### src/rtl/sha3_padder.sv
// Input staging and pad insertion for the SHA3-512 core. It gathers 64-bit message words into a
// 576-bit rate block, adds the domain pad byte and zero fill, and holds the block until f_ack.
module sha3_padder #(
    parameter int         RATE_WORDS = 9,
    parameter logic [7:0] PAD_BYTE   = 8'h06
) (
    input  logic                     clk,
    input  logic                     reset,
    input  logic [63:0]              in,
    input  logic [2:0]               byte_num,
    input  logic                     in_ready,
    input  logic                     is_last,
    output logic                     buffer_full,
    output logic [RATE_WORDS*64-1:0] out,
    output logic                     out_ready,
    input  logic                     f_ack
);

    localparam int        BLK_W    = RATE_WORDS * 64;
    localparam logic [3:0] LAST_IDX = 4'(RATE_WORDS - 1);

    typedef enum logic [1:0] {S_FILL, S_PAD, S_FULL, S_DONE} state_t;

    state_t             state_reg, state_next;
    logic [3:0]         cnt_reg, cnt_next;
    logic               last_seen_reg, last_seen_next;
    logic [BLK_W-1:0]   out_reg, out_next;
    logic               out_ready_reg, buffer_full_reg;
    logic [63:0]        padded_word;
    logic               accept;

    assign accept      = in_ready & ~buffer_full_reg;
    assign out         = out_reg;
    assign out_ready   = out_ready_reg;
    assign buffer_full = buffer_full_reg;

    // Final word: keep bytes below byte_num, put the pad byte at byte_num, and zero everything after it.
    generate
        for (genvar gi = 0; gi < 8; gi++) begin : g_pad
            localparam int HI = 63 - 8 * gi;
            assign padded_word[HI -: 8] =
                (4'(gi) <  {1'b0, byte_num}) ? in[HI -: 8] :
                (4'(gi) == {1'b0, byte_num}) ? PAD_BYTE    : 8'h00;
        end
    endgenerate

    always_comb begin
        state_next     = state_reg;
        cnt_next       = cnt_reg;
        last_seen_next = last_seen_reg;
        out_next       = out_reg;
        case (state_reg)
            S_FILL: begin
                if (accept) begin
                    cnt_next = cnt_reg + 4'd1;
                    if (is_last) begin
                        out_next       = {out_reg[BLK_W-65:0], padded_word};
                        last_seen_next = 1'b1;
                        state_next     = (cnt_reg == LAST_IDX) ? S_FULL : S_PAD;
                    end else begin
                        out_next   = {out_reg[BLK_W-65:0], in};
                        state_next = (cnt_reg == LAST_IDX) ? S_FULL : S_FILL;
                    end
                end
            end
            S_PAD: begin
                out_next = {out_reg[BLK_W-65:0], 64'd0};
                cnt_next = cnt_reg + 4'd1;
                if (cnt_reg == LAST_IDX)
                    state_next = S_FULL;
            end
            S_FULL: begin
                if (f_ack) begin
                    cnt_next   = 4'd0;
                    state_next = last_seen_reg ? S_DONE : S_FILL;
                end
            end
            default: ;
        endcase
    end

    // The handshake outputs are decoded from the next state, so they change on the same edge as the state.
    always_ff @(posedge clk) begin
        if (reset) begin
            state_reg       <= S_FILL;
            cnt_reg         <= 4'd0;
            last_seen_reg   <= 1'b0;
            out_reg         <= '0;
            out_ready_reg   <= 1'b0;
            buffer_full_reg <= 1'b0;
        end else begin
            state_reg       <= state_next;
            cnt_reg         <= cnt_next;
            last_seen_reg   <= last_seen_next;
            out_reg         <= out_next;
            out_ready_reg   <= (state_next == S_FULL);
            buffer_full_reg <= (state_next != S_FILL);
        end
    end

endmodule

### config.mk
export PLATFORM = ihp-sg13g2
export DESIGN_NAME = sha3_padder
export DESIGN_NICKNAME = d
export VERILOG_FILES = /design/src/rtl/sha3_padder.sv
export SDC_FILE = /design/constraint.sdc
export NUM_CORES = 1
export LEC_CHECK = 0
export BUFFER_PORTS_ARGS = -buffer_cell sg13g2_buf_2
export CORE_ASPECT_RATIO = 1.25
export CORE_MARGIN = 25
export CORE_UTILIZATION = 35
export DETAILED_ROUTE_END_ITERATION = 6
export PLACE_DENSITY = 0.64
export RECOVER_POWER = 50
export SETUP_SLACK_MARGIN = 0.3
export SLEW_MARGIN = 20
export SYNTH_ARGS = -nofsm -noshare
export SYNTH_HDL_FRONTEND = slang
export SYNTH_SLANG_ARGS = --single-unit
### constraint.sdc
create_clock -name clk -period 1.5 [get_ports clk]
set_input_delay 0.225 -clock clk [delete_from_list [all_inputs] [get_ports clk]]
set_output_delay 0.225 -clock clk [all_outputs]
set_load 0.02 [all_outputs]
### ihp-sg13g2_excerpts/config.mk
# Excerpt of ihp-sg13g2/config.mk
# A value set with ?= is a default, which the design's own settings replace.
export DONT_USE_CELLS += \
sg13g2_lgcp_1 \
sg13g2_sighold \
sg13g2_slgcp_1 \
sg13g2_dfrbp_2
export IO_PLACER_V ?= Metal2
export IO_PLACER_H ?= Metal3
export MIN_ROUTING_LAYER    ?= Metal2
export MAX_ROUTING_LAYER    ?= Metal5
### ihp-sg13g2_excerpts/tech.lef
# Excerpt of ihp-sg13g2/lef/sg13g2_tech.lef
LAYER Metal2
  TYPE ROUTING ;
  DIRECTION VERTICAL ;
  PITCH 0.48 ;
  WIDTH 0.20 ;
END Metal2
LAYER Metal3
  TYPE ROUTING ;
  DIRECTION HORIZONTAL ;
  PITCH 0.42 ;
  WIDTH 0.20 ;
END Metal3
LAYER Metal4
  TYPE ROUTING ;
  DIRECTION VERTICAL ;
  PITCH 0.48 ;
  WIDTH 0.20 ;
END Metal4
LAYER Metal5
  TYPE ROUTING ;
  DIRECTION HORIZONTAL ;
  PITCH 0.42 ;
  WIDTH 0.20 ;
END Metal5
# Excerpt of ihp-sg13g2/lef/sg13g2_stdcell.lef
SITE CoreSite
  CLASS CORE ;
  SIZE 0.48 BY 3.78 ;
END CoreSite
### ihp-sg13g2_excerpts/setRC.tcl
# Excerpt of ihp-sg13g2/setRC.tcl
# Resistance in kohm and capacitance in pF, per um of wire. Final timing uses extracted values instead.
set_layer_rc -layer Metal2 -resistance 2.53519E-03 -capacitance 1.69121E-04
set_layer_rc -layer Metal3 -resistance 1.54329E-03 -capacitance 1.82832E-04
set_layer_rc -layer Metal4 -resistance 6.31424E-04 -capacitance 1.66454E-04
set_layer_rc -layer Metal5 -resistance 6.84051E-04 -capacitance 8.57431E-05
set_wire_rc -signal -resistance 2.07259E-03 -capacitance 1.73072E-04
set_wire_rc -clock -resistance 2.48603E-03 -capacitance 1.44812E-04
### ihp-sg13g2_excerpts/cells.lib
/* Excerpt of the cell library that the flow read, with its values unchanged. Cells: for some kinds
   of gate, the type with the most instances after synthesis (run 1). Some cells of the worst setup
   path after synthesis (run 1) are included. Delay tables are given for some arcs of that path, cut
   to the rows and columns near its slews and loads. Of an arc's conditions, only those that set its
   delay on the path are kept. Further tables are examples, with their first few index points only.
   Everything else is left out. */
/* ihp-sg13g2/lib/sg13g2_stdcell_typ_1p20V_25C.lib */
library (sg13g2_stdcell_typ_1p20V_25C) {
  delay_model : table_lookup;
  capacitive_load_unit (1,pf);
  leakage_power_unit : "1pW";
  time_unit : "1ns";
  voltage_unit : "1V";
  input_threshold_pct_fall : 50;
  input_threshold_pct_rise : 50;
  nom_temperature : 25;
  nom_voltage : 1.2;
  output_threshold_pct_fall : 50;
  output_threshold_pct_rise : 50;
  slew_lower_threshold_pct_fall : 20;
  slew_lower_threshold_pct_rise : 20;
  slew_upper_threshold_pct_fall : 80;
  slew_upper_threshold_pct_rise : 80;
  operating_conditions (sg13g2_stdcell_typ_1p20V_25C) {
    process : 1;
    temperature : 25;
    voltage : 1.2;
  }
  power_lut_template (POWER_7x7ds1) {
    variable_1 : input_transition_time;
    variable_2 : total_output_net_capacitance;
  }
  lu_table_template (TIMING_DELAY_7x7ds1) {
    variable_1 : input_net_transition;
    variable_2 : total_output_net_capacitance;
  }
  power_lut_template (passive_POWER_7x1ds1) {
    variable_1 : input_transition_time;
  }
  cell (sg13g2_a21oi_1) {
    area : 9.072;
    cell_leakage_power : 114.477;
    pin (Y) {
      direction : "output";
      function : "!((A1*A2)+B1)";
    }
    pin (A1) {
      direction : "input";
      capacitance : 0.00301392;
    }
    pin (A2) {
      direction : "input";
      capacitance : 0.00304949;
    }
    pin (B1) {
      direction : "input";
      capacitance : 0.00287829;
    }
  }
  cell (sg13g2_a21oi_2) {
    area : 14.5152;
    pin (Y) {
      direction : "output";
      function : "!((A1*A2)+B1)";
      timing () {
        related_pin : "A2";
        timing_sense : negative_unate;
        timing_type : combinational;
        cell_rise (TIMING_DELAY_7x7ds1) {
          index_1 ("0.0186, 0.0966, 0.174");
          index_2 ("0.001, 0.0468");
          values ( \
            "0.0509954, 0.185723", \
            "0.0785486, 0.218856", \
            "0.0945351, 0.246691" \
          );
        }
      }
    }
    pin (A1) {
      direction : "input";
      capacitance : 0.00581304;
    }
    pin (A2) {
      direction : "input";
      capacitance : 0.00608028;
    }
    pin (B1) {
      direction : "input";
      capacitance : 0.00564011;
    }
  }
  cell (sg13g2_buf_1) {
    area : 7.2576;
    cell_leakage_power : 110.317;
    pin (X) {
      direction : "output";
      function : "A";
    }
    pin (A) {
      direction : "input";
      capacitance : 0.00226339;
    }
  }
  cell (sg13g2_buf_4) {
    area : 14.5152;
    pin (X) {
      direction : "output";
      function : "A";
      timing () {
        related_pin : "A";
        timing_sense : positive_unate;
        timing_type : combinational;
        cell_fall (TIMING_DELAY_7x7ds1) {
          index_1 ("0.0186, 0.0966");
          index_2 ("0.001, 0.0936");
          values ( \
            "0.0624446, 0.126646", \
            "0.0998451, 0.165055" \
          );
        }
      }
    }
    pin (A) {
      direction : "input";
      capacitance : 0.00370215;
    }
  }
  cell (sg13g2_dfrbpq_1) {
    area : 48.9888;
    cell_leakage_power : 510.516;
    pin (Q) {
      direction : "output";
      function : "IQ";
    }
    pin (CLK) {
      direction : "input";
      capacitance : 0.00276968;
      internal_power () {
        rise_power (passive_POWER_7x1ds1) {
          index_1 ("0.0186, 0.0966");
          values ( \
            "0.0110468, 0.0106605" \
          );
        }
      }
    }
    pin (D) {
      direction : "input";
      capacitance : 0.00141962;
    }
    pin (RESET_B) {
      direction : "input";
      capacitance : 0.00508666;
    }
    ff (IQ,IQN) {
      clear : "RESET_B'";
      clocked_on : "CLK";
      next_state : "D";
    }
  }
  cell (sg13g2_mux2_1) {
    area : 18.144;
    pin (X) {
      direction : "output";
      function : "(!S*A0)+(S*A1)";
      timing () {
        related_pin : "S";
        timing_sense : negative_unate;
        timing_type : combinational;
        when : "(A0 * !A1)";
        cell_rise (TIMING_DELAY_7x7ds1) {
          index_1 ("0.0186, 0.0966");
          index_2 ("0.001, 0.0234");
          values ( \
            "0.115562, 0.184804", \
            "0.148863, 0.218209" \
          );
        }
      }
    }
    pin (A0) {
      direction : "input";
      capacitance : 0.00278055;
    }
    pin (A1) {
      direction : "input";
      capacitance : 0.00288461;
    }
    pin (S) {
      direction : "input";
      capacitance : 0.00505031;
    }
  }
  cell (sg13g2_nand2_1) {
    area : 7.2576;
    cell_leakage_power : 81.2456;
    pin (Y) {
      direction : "output";
      function : "!(A*B)";
      internal_power () {
        related_pin : "B";
        rise_power (POWER_7x7ds1) {
          index_1 ("0.0186, 0.0966, 0.174");
          index_2 ("0.001, 0.0234");
          values ( \
            "0.00191815, 0.00206323", \
            "0.00176814, 0.00192937", \
            "0.00188254, 0.00186873" \
          );
        }
      }
    }
    pin (A) {
      direction : "input";
      capacitance : 0.00288593;
    }
    pin (B) {
      direction : "input";
      capacitance : 0.00297812;
    }
  }
  cell (sg13g2_nand2b_1) {
    area : 9.072;
    pin (Y) {
      direction : "output";
      function : "!(!A_N*B)";
      timing () {
        related_pin : "A_N";
        timing_sense : positive_unate;
        timing_type : combinational;
        cell_fall (TIMING_DELAY_7x7ds1) {
          index_1 ("0.0186, 0.0966, 0.174");
          index_2 ("0.001, 0.0234");
          values ( \
            "0.0626503, 0.158686", \
            "0.0948581, 0.191487", \
            "0.11484, 0.211766" \
          );
        }
      }
    }
    pin (A_N) {
      direction : "input";
      capacitance : 0.00224218;
    }
    pin (B) {
      direction : "input";
      capacitance : 0.00302537;
    }
  }
}
# The excerpt's cells in the synthesized netlist (run 1)
[synth_cells_by_type]
columns = ["cell", "n", "total_area_um2"]
rows = [
  ["nand2_1", 1069, 7758.4],
  ["dfrbpq_1", 585, 28658.4],
  ["buf_1", 574, 4165.9],
  ["a21oi_1", 569, 5162.0],
  ["buf_4", 77, 1117.7],
  ["nand2b_1", 18, 163.3],
  ["mux2_1", 3, 54.4],
  ["a21oi_2", 1, 14.5],
  ["other types (22)", 211, 2744.8],
  ["all cells", 3107, 49839.3],
]

# Slew, load and delay along the worst setup path after synthesis (run 1)
# No wires, ideal clock.
[synth_launch]
kind = "register -> register"
launch_clk_at_ns = 0.0000
[synth_arcs]
columns = ["cell", "pins", "edge_in_out", "in_slew_ns", "fanout", "load_pF", "arc_delay_ns", "out_arrival_ns"]
rows = [
  ["dfrbpq_1", "CLK to Q", "rise to fall", 0.0000, 3, 0.0277, 0.2097, 0.2097],
  ["nand2b_1", "A_N to Y", "fall to fall", 0.0916, 1, 0.0036, 0.1038, 0.3135],
  ["buf_4", "A to X", "fall to fall", 0.0380, 4, 0.0172, 0.0830, 0.3965],
  ["a21oi_2", "A2 to Y", "fall to rise", 0.0288, 2, 0.0126, 0.0888, 0.4853],
  ["buf_8", "A to X", "rise to rise", 0.0811, 10, 0.0520, 0.1064, 0.5917],
  ["buf_8", "A to X", "rise to rise", 0.0414, 10, 0.0641, 0.0917, 0.6834],
  ["nand3_1", "C to Y", "rise to fall", 0.0457, 1, 0.0050, 0.0906, 0.7741],
  ["mux2_1", "S to X", "fall to rise", 0.0734, 1, 0.0014, 0.1402, 0.9143],
]
[synth_capture]
t_arrival_ns = 0.9143
required_ns = 1.3820
slack_ns = 0.4676

==> flow_summary_export.csv, run 1 <==
group,metric,value,unit
floorplan,start_util,35.25,%
route,post_drt_via_cell_ratio,5.358,
power,power,38540,uW
global_routing,grt_overflow,0,
yosys,synth.most_common_cell,"nand2_1",
yosys,synth_area_leaders,"dfrbpq_1 (58%), nand2_1 (16%), a21oi_1 (10%), buf_1 (8.4%), buf_8 (2.6%)",
clock_tree,cts_sinks,585,
clock_tree,clk_latency,0.35,ns
clock_tree,clockBufferDepth,3,
yosys,synth-seq-cells,585,
sta,rsz0062_at_grt,"true",
clock_tree,cts-buffers-inserted,91,
route,dr_wl_metal3,51400,um
clock_tree,cts_root_buf,"buf_16",
clock_tree,cts_tree,"built",
setup_path,worst_setup_path_end_kind,"flop",
placed_design,placed_area,56850,um2
route,vias,22327,
final_layout,final_cells,4167,
outcome,violations,"max-fanout violations",
sta,hold_viol,0,
worst_hold_path,min_from,"in[63]",
yosys,synth_top_area_share,57.50,%
final_layout,fill_cells,8614,
sta,drv_fanout,1,
setup_path,arrival,1.51,ns
sta,finalCritPeriodShare,85.89,%
worst_hold_path,whs_path_depth,3,
final_layout,stdcell_area,63410,um2
route,dr.pass1.iters,5,
setup_path,rrSetupSlack,0.21,ns
clock_tree,htree_levels,4,
sta,relSlewSlack,87.49,%
yosys,synth.distinct_cells,30,
worst_hold_path,hold_end,"out[63]",
yosys,yosysSeqAreaShare,57.50,%
setup_path,r2r_cells,9,
sta,worst_pin_slew,0.3136,ns
setup_path,start_kind,"flop",
route,wl,128100,um
placed_design,dpl.hpwl,104400,um
clock_tree,cts.reportedPaths.clkPinSlew,0.03,ns
placed_design,placed_cells,3997,
route,drtAntennaViolNets,0,
route,drc,0,
setup_path,cp_max_fo,8,
sta,final-max-slew-violation-count,0,
global_routing,antenna_found_initial,0,
power,ir_drop,0.02245,V
worst_hold_path,min_path_type,"input pin to flop",
setup_path,worstSetupPathType,"flop to flop",
power,power.density,607.9,nW/um2
global_routing,grt_usage,8.841,%
yosys,yosys_most_used_dff,"dfrbpq_1",
final_layout,finalNetCount,4233,
setup_path,crit_required,1.72,ns
sta,skew,0.03011,ns
setup_path,r2r_start,"state_reg[1]",
floorplan,die_y,471.9,um
final_layout,largest_reg_flops,576,
placed_design,place.port_buffers,649,
final_layout,antenna_cells,0,
route,metal4_length,4975,um
global_routing,grt_pass1_wl,180500,um
yosys,ys_warn_count,1,
run,drv_cap,0,
route,wl_metal2,71710,um
outcome,outcome,"finished, violations left",
route,first_iter_violations,1408,
floorplan,taps,0,
floorplan,core-area,141400,um2
global_routing,grt_max_degree,17,
sta,finalSetupViolations,0,
yosys,synthCells,3107,
setup_path,reg2reg_to,"out[23]",
sta,whs,0.06462,ns
power,p_leak,5.209,uW
placed_design,gp_congestion,0.5920,
final_layout,drive_gt1_share,12.36,%
route,wl_per_cell,30.74,um
floorplan,fp.dieW,387.5,um
yosys,syn_avg_cell_area,16.04,um2
global_routing,grt_pass1_vias,22424,
yosys,netlist_area,49840,um2
sta,fmax,776.2,MHz
sta,fin_crit,1.288,ns
floorplan,rows,111,
floorplan,dieArea,182900,um2
yosys,netlist_top_cells_count,"nand2_1 (1069), dfrbpq_1 (585), buf_1 (574)",
yosys,yosys.area.top_type,"dfrbpq_1",
floorplan,io_pins,650,
final_layout,areaGrowthSynthToFinish,27.22,%
-- cells by family after synthesis --
family / count (synthesis) / synth area share [%]
AND/OR/NAND/NOR: 1182 / 17.70
flip-flops: 585 / 57.50
XOR/XNOR: 1 / 0.02912
other: 1 / 0.01456
AO/OA/AOI/OAI: 601 / 11.04
multiplexers: 3 / 0.1092
buffers and inverters: 734 / 13.61
-- how the worst max path moves through the flow --
stage | start | cells past startpoint | slack (ns) | endpoint
finish | state_reg[1] | 9 | 0.21 | out[23]
CTS | buffer_full | 11 | 0.28 | out[29]
global route | buffer_full | 8 | 0.13 | cnt_reg[2]
global placement | in_ready | 9 | 0.13 | out[154]
floorplan | buffer_full | 7 | 0.47 | cnt_reg[2]
detailed placement | in_ready | 11 | -0.18 | out[29]
-- per-stage QoR --
step           setup TNS (ns)  utilization (%)  worst slack (ns)
5_1_grt                     0            44.85            0.1274
3_3_place_gp                0            40.17            0.1278
4_1_cts                     0            44.49            0.2756
2_1_floorplan               0                -            0.4676
6_report                    0            44.85            0.2117
3_5_place_dp           -1.548            40.21           -0.1814
-- cell usage in the layout, fill, tap and decap left out --
cell           instances
tiehi                585
o21ai_1               15
a21oi_2               46
a21o_1                 2
nor2_1                19
nand3b_1               9
mux2_1                 3
buf_4                 26
and2_1                 4
nand3_1               43
nor2b_2                1
a221oi_1               3
buf_16               123
dfrbpq_1             585
buf_2                176
nor2b_1                4
a21oi_1              524
nand2_2               58
inv_2                  1
dlygate4sd3_1         41
nand2_1             1012
or4_1                  1
nand2b_1              17
a22oi_1               11
nor4_2                 2
nor3_1                 2
buf_8                 80
xnor2_1                1
nand4_1                7
nor3_2                 1
inv_1                 11
nand2b_2               1
nor4_1                 1
buf_1                752
-- final cells by class --
type	instances	area [um2]	share of cell area, %
sequential	585	28660	45.20
multi-input combinational	1787	14870	23.45
timing repair buffer	1100	11120	17.54
clock buffer	98	4445	7.011
tie	585	4246	6.696
inverter	11	61.69	0.09729
clock inverter	1	5.443	0.008585
-- routing by layer --
layer,up-vias,GRT usage [%],share of wire (%)
Metal5,-,0,0
Metal2,10311,23.22,56
Metal1,11543,-,-
Metal3,473,12.77,40
Metal4,0,0.3816,3.9
-- power by group --
| part | total [uW] | internal (uW) | switching [uW] |
|---|---|---|---|
| registers | 21500 | 21400 | 128 |
| logic | 2700 | 1200 | 1500 |
| clock network | 14300 | 9480 | 4830 |
-- worst max-delay path, cell delays in order, from the launching register on --
cell and delay (ns):
dfrbpq_1 0.21, buf_1 0.19, nor3_2 0.12, buf_2 0.13
buf_8 0.09, buf_8 0.07, buf_16 0.07, buf_16 0.07
nand3_1 0.14, a21oi_2 0.09
-- repair_timing --
action | 4_1_cts | 5_1_grt
resized for setup | 127 | 236
hold buffers | 41 | 0
pin swaps | 16 | 39
gates cloned | 0 | 0
setup buffers | 13 | 17
hold endpoints to repair | 41 | 0
setup endpoints to repair | 317 | 370
Note: power is estimated with default switching activity, not from simulation.
==> run 2: changes to the inputs <==
--- a/config.mk
+++ b/config.mk
@@ -12,7 +12,6 @@
 export DETAILED_ROUTE_END_ITERATION = 6
 export PLACE_DENSITY = 0.64
 export RECOVER_POWER = 50
-export SETUP_SLACK_MARGIN = 0.3
 export SLEW_MARGIN = 20
 export SYNTH_ARGS = -nofsm -noshare
 export SYNTH_HDL_FRONTEND = slang
==> run 2 against run 1 <==
The run still ends with max-fanout violations unresolved. Worst hold slack better by 0.0061 ns. Utilization is 1.7 points lower. Total power is 1.5% lower. Clock power hardly changed. Clock skew is 0.0014 ns lower. Via count is 0.87% lower. Count of clock-buffer cells in the layout stayed put. Combinational power is 20% lower. Non-clock buffer count is 24 lower. Largest power group unchanged. Highest routed layer is now Metal5.
==> flow_summary_export.csv, run 2 (synthesis results as in run 1) <==
group,metric,value,unit
outcome,outcome,"finished, violations left",
outcome,violations,"max-fanout violations",
route,drc,0,
setup_path,crit_required,1.72,ns
final_layout,drive_gt1_share,6.855,%
final_layout,areaGrowthSynthToFinish,22.50,%
global_routing,antenna_found_initial,0,
floorplan,dieArea,182900,um2
clock_tree,clockBufferDepth,3,
setup_path,worstSetupPathType,"flop to flop",
clock_tree,cts_sinks,585,
floorplan,io_pins,650,
floorplan,fp.dieW,387.5,um
power,seqPwrFrac,56.7,%
global_routing,grt_usage,8.801,%
setup_path,arrival,1.62,ns
setup_path,path_cells,"buf_1 > nor3_1 > buf_2 > buf_8 > buf_2 > buf_1 > buf_8 > nand3_1 > a21oi_1",
route,metal4_length,5043,um
clock_tree,cts.reportedPaths.clkPinSlew,0.03,ns
placed_design,place_ws,-0.1814,ns
setup_path,cp_max_fo,8,
setup_path,cp_top_family,"buffers and inverters",
power,power.density,622.1,nW/um2
global_routing,grt_pass1_vias,22370,
placed_design,place.port_buffers,649,
route,dr.pass1.iters,5,
power,power,37980,uW
floorplan,taps,0,
route,vias,22133,
sta,hold_viol,0,
clock_tree,cts_root_buf,"buf_16",
power,comb_power_share,5.7,%
sta,drv_fanout,1,
final_layout,finalNetCount,4209,
power,swShare,16.67,%
floorplan,start_util,35.25,%
final_layout,antenna_cells,0,
route,wl,126200,um
setup_path,cp_slowest_cell,"dfrbpq_1",
sta,worst_pin_slew,0.4088,ns
sta,finalCritPeriodShare,93.93,%
power,p_leak,5.282,uW
floorplan,rows,111,
global_routing,grt_overflow,0,
power,p_sw,6331,uW
placed_design,gp_congestion,0.5920,
placed_design,placed_cells,3997,
final_layout,mostFrequentLayoutCells,"nand2_1 (1069), buf_1 (854), dfrbpq_1 (585), tiehi (585), a21oi_1 (569)",
sta,fmax,709.8,MHz
route,dr_wl_metal3,50700,um
route,first_iter_violations,1421,
final_layout,largest_reg_flops,576,
sta,finalSetupViolations,0,
route,wl_metal2,70410,um
run,drv_cap,0,
placed_design,dpl.hpwl,104400,um
setup_path,critPathMaxStageDelay,0.23,ns
clock_tree,htree_levels,4,
floorplan,die_y,471.9,um
sta,worst_slack,0.09112,ns
global_routing,grt_max_degree,17,
final_layout,layout_commonest_cell,"nand2_1",
global_routing,grt_pass1_wl,179600,um
power,pwr-share-clk,37.7,%
final_layout,final_cells,4143,
sta,relSlewSlack,83.70,%
clock_tree,clk_latency,0.35,ns
setup_path,worst_setup_path_end_kind,"flop",
route,post_drt_via_cell_ratio,5.342,
power,intPower,31640,uW
route,wl_per_cell,30.45,um
setup_path,start_kind,"flop",
worst_hold_path,min_path_type,"input pin to flop",
sta,final-max-slew-violation-count,0,
sta,fin_setup_tns,0,ns
sta,fin_crit,1.409,ns
floorplan,core-area,141400,um2
route,drtAntennaViolNets,0,
sta,rsz0062_at_grt,"false",
power,ir_drop,0.02239,V
clock_tree,cts_tree,"built",
setup_path,path_buf_inv,6,
clock_tree,cts-buffers-inserted,91,
sta,skew,0.02873,ns
run 2: cell types whose count changed in the layout (fill, tap and decap cells not counted), sizes merged:
| cell | change |
|---|---|
| buf | -24 |
run 2: worst reg2reg max path: stages (launching register included):
cell	delay, ns
dfrbpq_1	0.23
buf_1	0.17
nor3_1	0.13
buf_2	0.13
buf_8	0.09
buf_2	0.07
buf_1	0.14
buf_8	0.12
nand3_1	0.11
a21oi_1	0.11
run 2: final timing paths:
kind | endpoint | start | slack [ns] | cells after the start
worst max-delay path | out[21] | state_reg[1] | 0.09 | 9
worst min-delay path | out[63] | in[63] | 0.07 | 3
worst max register to register | out[21] | state_reg[1] | 0.09 | 9
worst min register to register | out[417] | out[353] | 0.28 | 2
run 2: power groups by stage:
stage | clock network [uW] | registers [uW] | logic [uW]
final | 14300 | 21500 | 2150
after global routing | 15000 | 21500 | 2390
after CTS | 14400 | 21500 | 2170
after detailed placement | 0 | 21700 | 2070
after global placement | 0 | 21700 | 2050
after floorplan | 0 | 21600 | 1550
run 2: per-layer routing:
layer / global-route usage (%) / share of wire [%] / vias to the layer above
Metal1: - / - / 11502
Metal2: 23.08 / 56 / 10142
Metal3: 12.72 / 40 / 485
Metal4: 0.4158 / 4.0 / 4
Metal5: 0 / 0.014 / -
run 2: final cells by class:
type                       instances  area (um2)
clock buffer                      98        4445
timing repair buffer            1076        9253
sequential                       585       28660
multi-input combinational       1787       14380
tie                              585        4246
clock inverter                     1       5.443
fill                            8814       80330
inverter                          11       63.50
run 2: stage by stage:
| step | hold WS [ns] | cell area [um2] | utilization [%] |
|---|---|---|---|
| 2_1_floorplan | 0.2701 | 54080 | - |
| 3_3_place_gp | 0.2858 | 56790 | 40.17 |
| 3_5_place_dp | 0.2884 | 56850 | 40.21 |
| 4_1_cts | 0.0002574 | 62050 | 43.89 |
| 5_1_grt | 0.0007735 | 61050 | 43.18 |
| 6_report | 0.07073 | 61050 | 43.18 |
run 2: repair_timing:
item,CTS,global route
resized for setup,1,8
setup buffers,4,2
pin swaps,0,2
gates cloned,0,0
setup endpoints to repair,8,42
hold buffers,41,0
hold endpoints to repair,41,0
==> run 3: changes to the inputs <==
--- a/config.mk
+++ b/config.mk
@@ -8,9 +8,9 @@
 export BUFFER_PORTS_ARGS = -buffer_cell sg13g2_buf_2
 export CORE_ASPECT_RATIO = 1.25
 export CORE_MARGIN = 25
-export CORE_UTILIZATION = 35
+export CORE_UTILIZATION = 59
 export DETAILED_ROUTE_END_ITERATION = 6
-export PLACE_DENSITY = 0.64
+export PLACE_DENSITY = 0.95
 export RECOVER_POWER = 50
 export SLEW_MARGIN = 20
 export SYNTH_ARGS = -nofsm -noshare
==> run 3 against run 2 <==
The flow still finishes with violations (max-fanout violations). Clock power is essentially flat. Utilization grew 29 points. Worst setup slack worse by 0.046 ns. Sequential share of layout area up 0.96 points. Combinational power fell by 4%. Largest power group unchanged. Maximum frequency down 3.2%. Worst hold slack gained 0.0012 ns. Die area shrank 36%. Wire length rose by 9.1%. Critical path type unchanged. Non-clock buffer count decreased by 72. Via count rose by 12%.
==> flow_summary_export.csv, run 3 (synthesis results as in run 1) <==
group,metric,value,unit
run,drv_cap,0,
setup_path,worst_setup_path_end_kind,"flop",
final_layout,stdcell_area,59830,um2
final_layout,layout_commonest_cell,"nand2_1",
power,power.density,633.5,nW/um2
final_layout,drive_gt1_share,6.681,%
final_layout,regArea,28660,um2
setup_path,crit_required,1.69,ns
final_layout,mostFrequentLayoutCells,"nand2_1 (1069), buf_1 (835), dfrbpq_1 (585), tiehi (585), a21oi_1 (569)",
setup_path,worstSetupPathType,"flop to flop",
floorplan,core-area,83280,um2
sta,finalSetupViolations,0,
global_routing,grt_pass1_vias,23632,
route,dr_wl_metal3,59780,um
clock_tree,clockBufferDepth,3,
sta,relSlewSlack,83.12,%
route,drtAntennaViolNets,0,
route,wl_per_cell,33.81,um
placed_design,placed_cells,3970,
setup_path,path_common_cell,"buf_8",
route,vias,24825,
sta,worst_pin_slew,0.4233,ns
setup_path,rrSetupSlack,0.04,ns
final_layout,largest_reg_flops,576,
floorplan,fp.dieW,310.0,um
sta,finalCritPeriodShare,97.00,%
setup_path,path_cells,"nand2b_1 > a21oi_2 > buf_8 > buf_8 > buf_8 > buf_1 > nand2_1 > a21oi_1",
floorplan,start_util,59.85,%
outcome,outcome,"finished, violations left",
power,p_leak,1.852,uW
final_layout,areaGrowthSynthToFinish,20.05,%
global_routing,grt_pass1_wl,198300,um
floorplan,die_y,375.0,um
final_layout,antenna_cells,0,
sta,rsz0062_at_grt,"false",
floorplan,dieArea,116200,um2
global_routing,antenna_found_initial,0,
outcome,violations,"max-fanout violations",
sta,drv_fanout,1,
route,dr.pass1.iters,5,
placed_design,dpl.hpwl,98860,um
global_routing,grt_usage,14.91,%
global_routing,grt_max_degree,17,
setup_path,critPathMaxStageDelay,0.20,ns
floorplan,taps,0,
placed_design,place.port_buffers,649,
sta,skew,0.01090,ns
route,post_drt_via_cell_ratio,6.098,
floorplan,io_pins,650,
route,first_iter_violations,1962,
sta,fin_crit,1.455,ns
sta,hold_viol,0,
placed_design,placed_area,56370,um2
floorplan,rows,85,
final_layout,final_cells,4071,
sta,fmax,687.3,MHz
placed_design,place_ws,-0.2392,ns
setup_path,cp_slowest_cell,"dfrbpq_1",
global_routing,grt_overflow,0,
final_layout,multi_input_area,14390,um2
setup_path,path_buf_inv,4,
final_layout,finalNetCount,4137,
route,wl_metal2,65370,um
setup_path,cp_top_family,"buffers and inverters",
final_layout,fill_cells,3620,
setup_path,arrival,1.65,ns
sta,worst_slack,0.04496,ns
power,ir_drop,0.01161,V
route,drc,0,
clock_tree,cts-buffers-inserted,91,
placed_design,gp_congestion,0.6209,
setup_path,cp_max_fo,8,
clock_tree,htree_levels,4,
setup_path,start_kind,"flop",
route,wl,137600,um
clock_tree,cts.reportedPaths.clkPinSlew,0.02,ns
clock_tree,cts_sinks,585,
clock_tree,clk_latency,0.33,ns
worst_hold_path,min_path_type,"input pin to flop",
route,metal4_length,11980,um
clock_tree,cts_root_buf,"buf_16",
clock_tree,cts_tree,"built",
sta,final-max-slew-violation-count,0,
run 3: changes by cell type in the layout (fill, tap and decap cells not counted), sizes merged:
cell / delta
buf: -31
dlygate4sd3: -41
run 3: routing by layer:
metal   global-route usage [%]  vias up  share of wire (%)
Metal5                  0.1253        -               0.37
Metal4                   1.524       47                8.7
Metal3                   22.69     1642                 43
Metal2                   36.86    11788                 47
Metal1                       -    11348                  -
run 3: worst min-delay path, stage by stage:
cell and delay (ns):
buf_2 0.06, nand3_1 0.04, o21ai_1 0.04
run 3: path summary, 6_finish.rpt:
kind / from / end / depth (start not counted)
max: buffer_full / out[511] / 8
min: in[8] / out[8] / 3
max reg2reg: buffer_full / out[511] / 8
min reg2reg: out[272] / out[336] / 2
run 3: timing repair:
item	CTS	global route
gates resized for setup	2	10
endpoints found under the hold margin	0	0
setup endpoints to repair	69	83
hold buffers	0	0
setup buffers	0	2
pin swaps	0	1
cloned	0	0
run 3: final cells by class:
type | instances | area share [%]
clock buffer | 98 | 7.429
inverter | 11 | 0.1031
timing repair buffer | 1004 | 13.41
tie | 585 | 7.096
clock inverter | 1 | 0.009097
sequential | 585 | 47.90
multi-input combinational | 1787 | 24.05
run 3: stage by stage:
| step | power (uW) | hold slack [ns] | setup TNS (ns) | utilization, % |
|---|---|---|---|---|
| 2_1_floorplan | 23180 | 0.2701 | 0 | - |
| 3_3_place_gp | 23540 | 0.2819 | 0 | 67.66 |
| 3_5_place_dp | 23610 | 0.2893 | -14.18 | 67.69 |
| 4_1_cts | 37770 | 0.01943 | 0 | 73.04 |
| 5_1_grt | 38580 | 0.02033 | 0 | 71.85 |
| 6_report | 37910 | 0.07193 | 0 | 71.85 |
run 3: power breakdown:
| group | total (uW) | switching (uW) | internal, uW |
|---|---|---|---|
| clock network | 14300 | 4840 | 9480 |
| registers | 21500 | 123 | 21400 |
| logic | 2060 | 1450 | 603 |
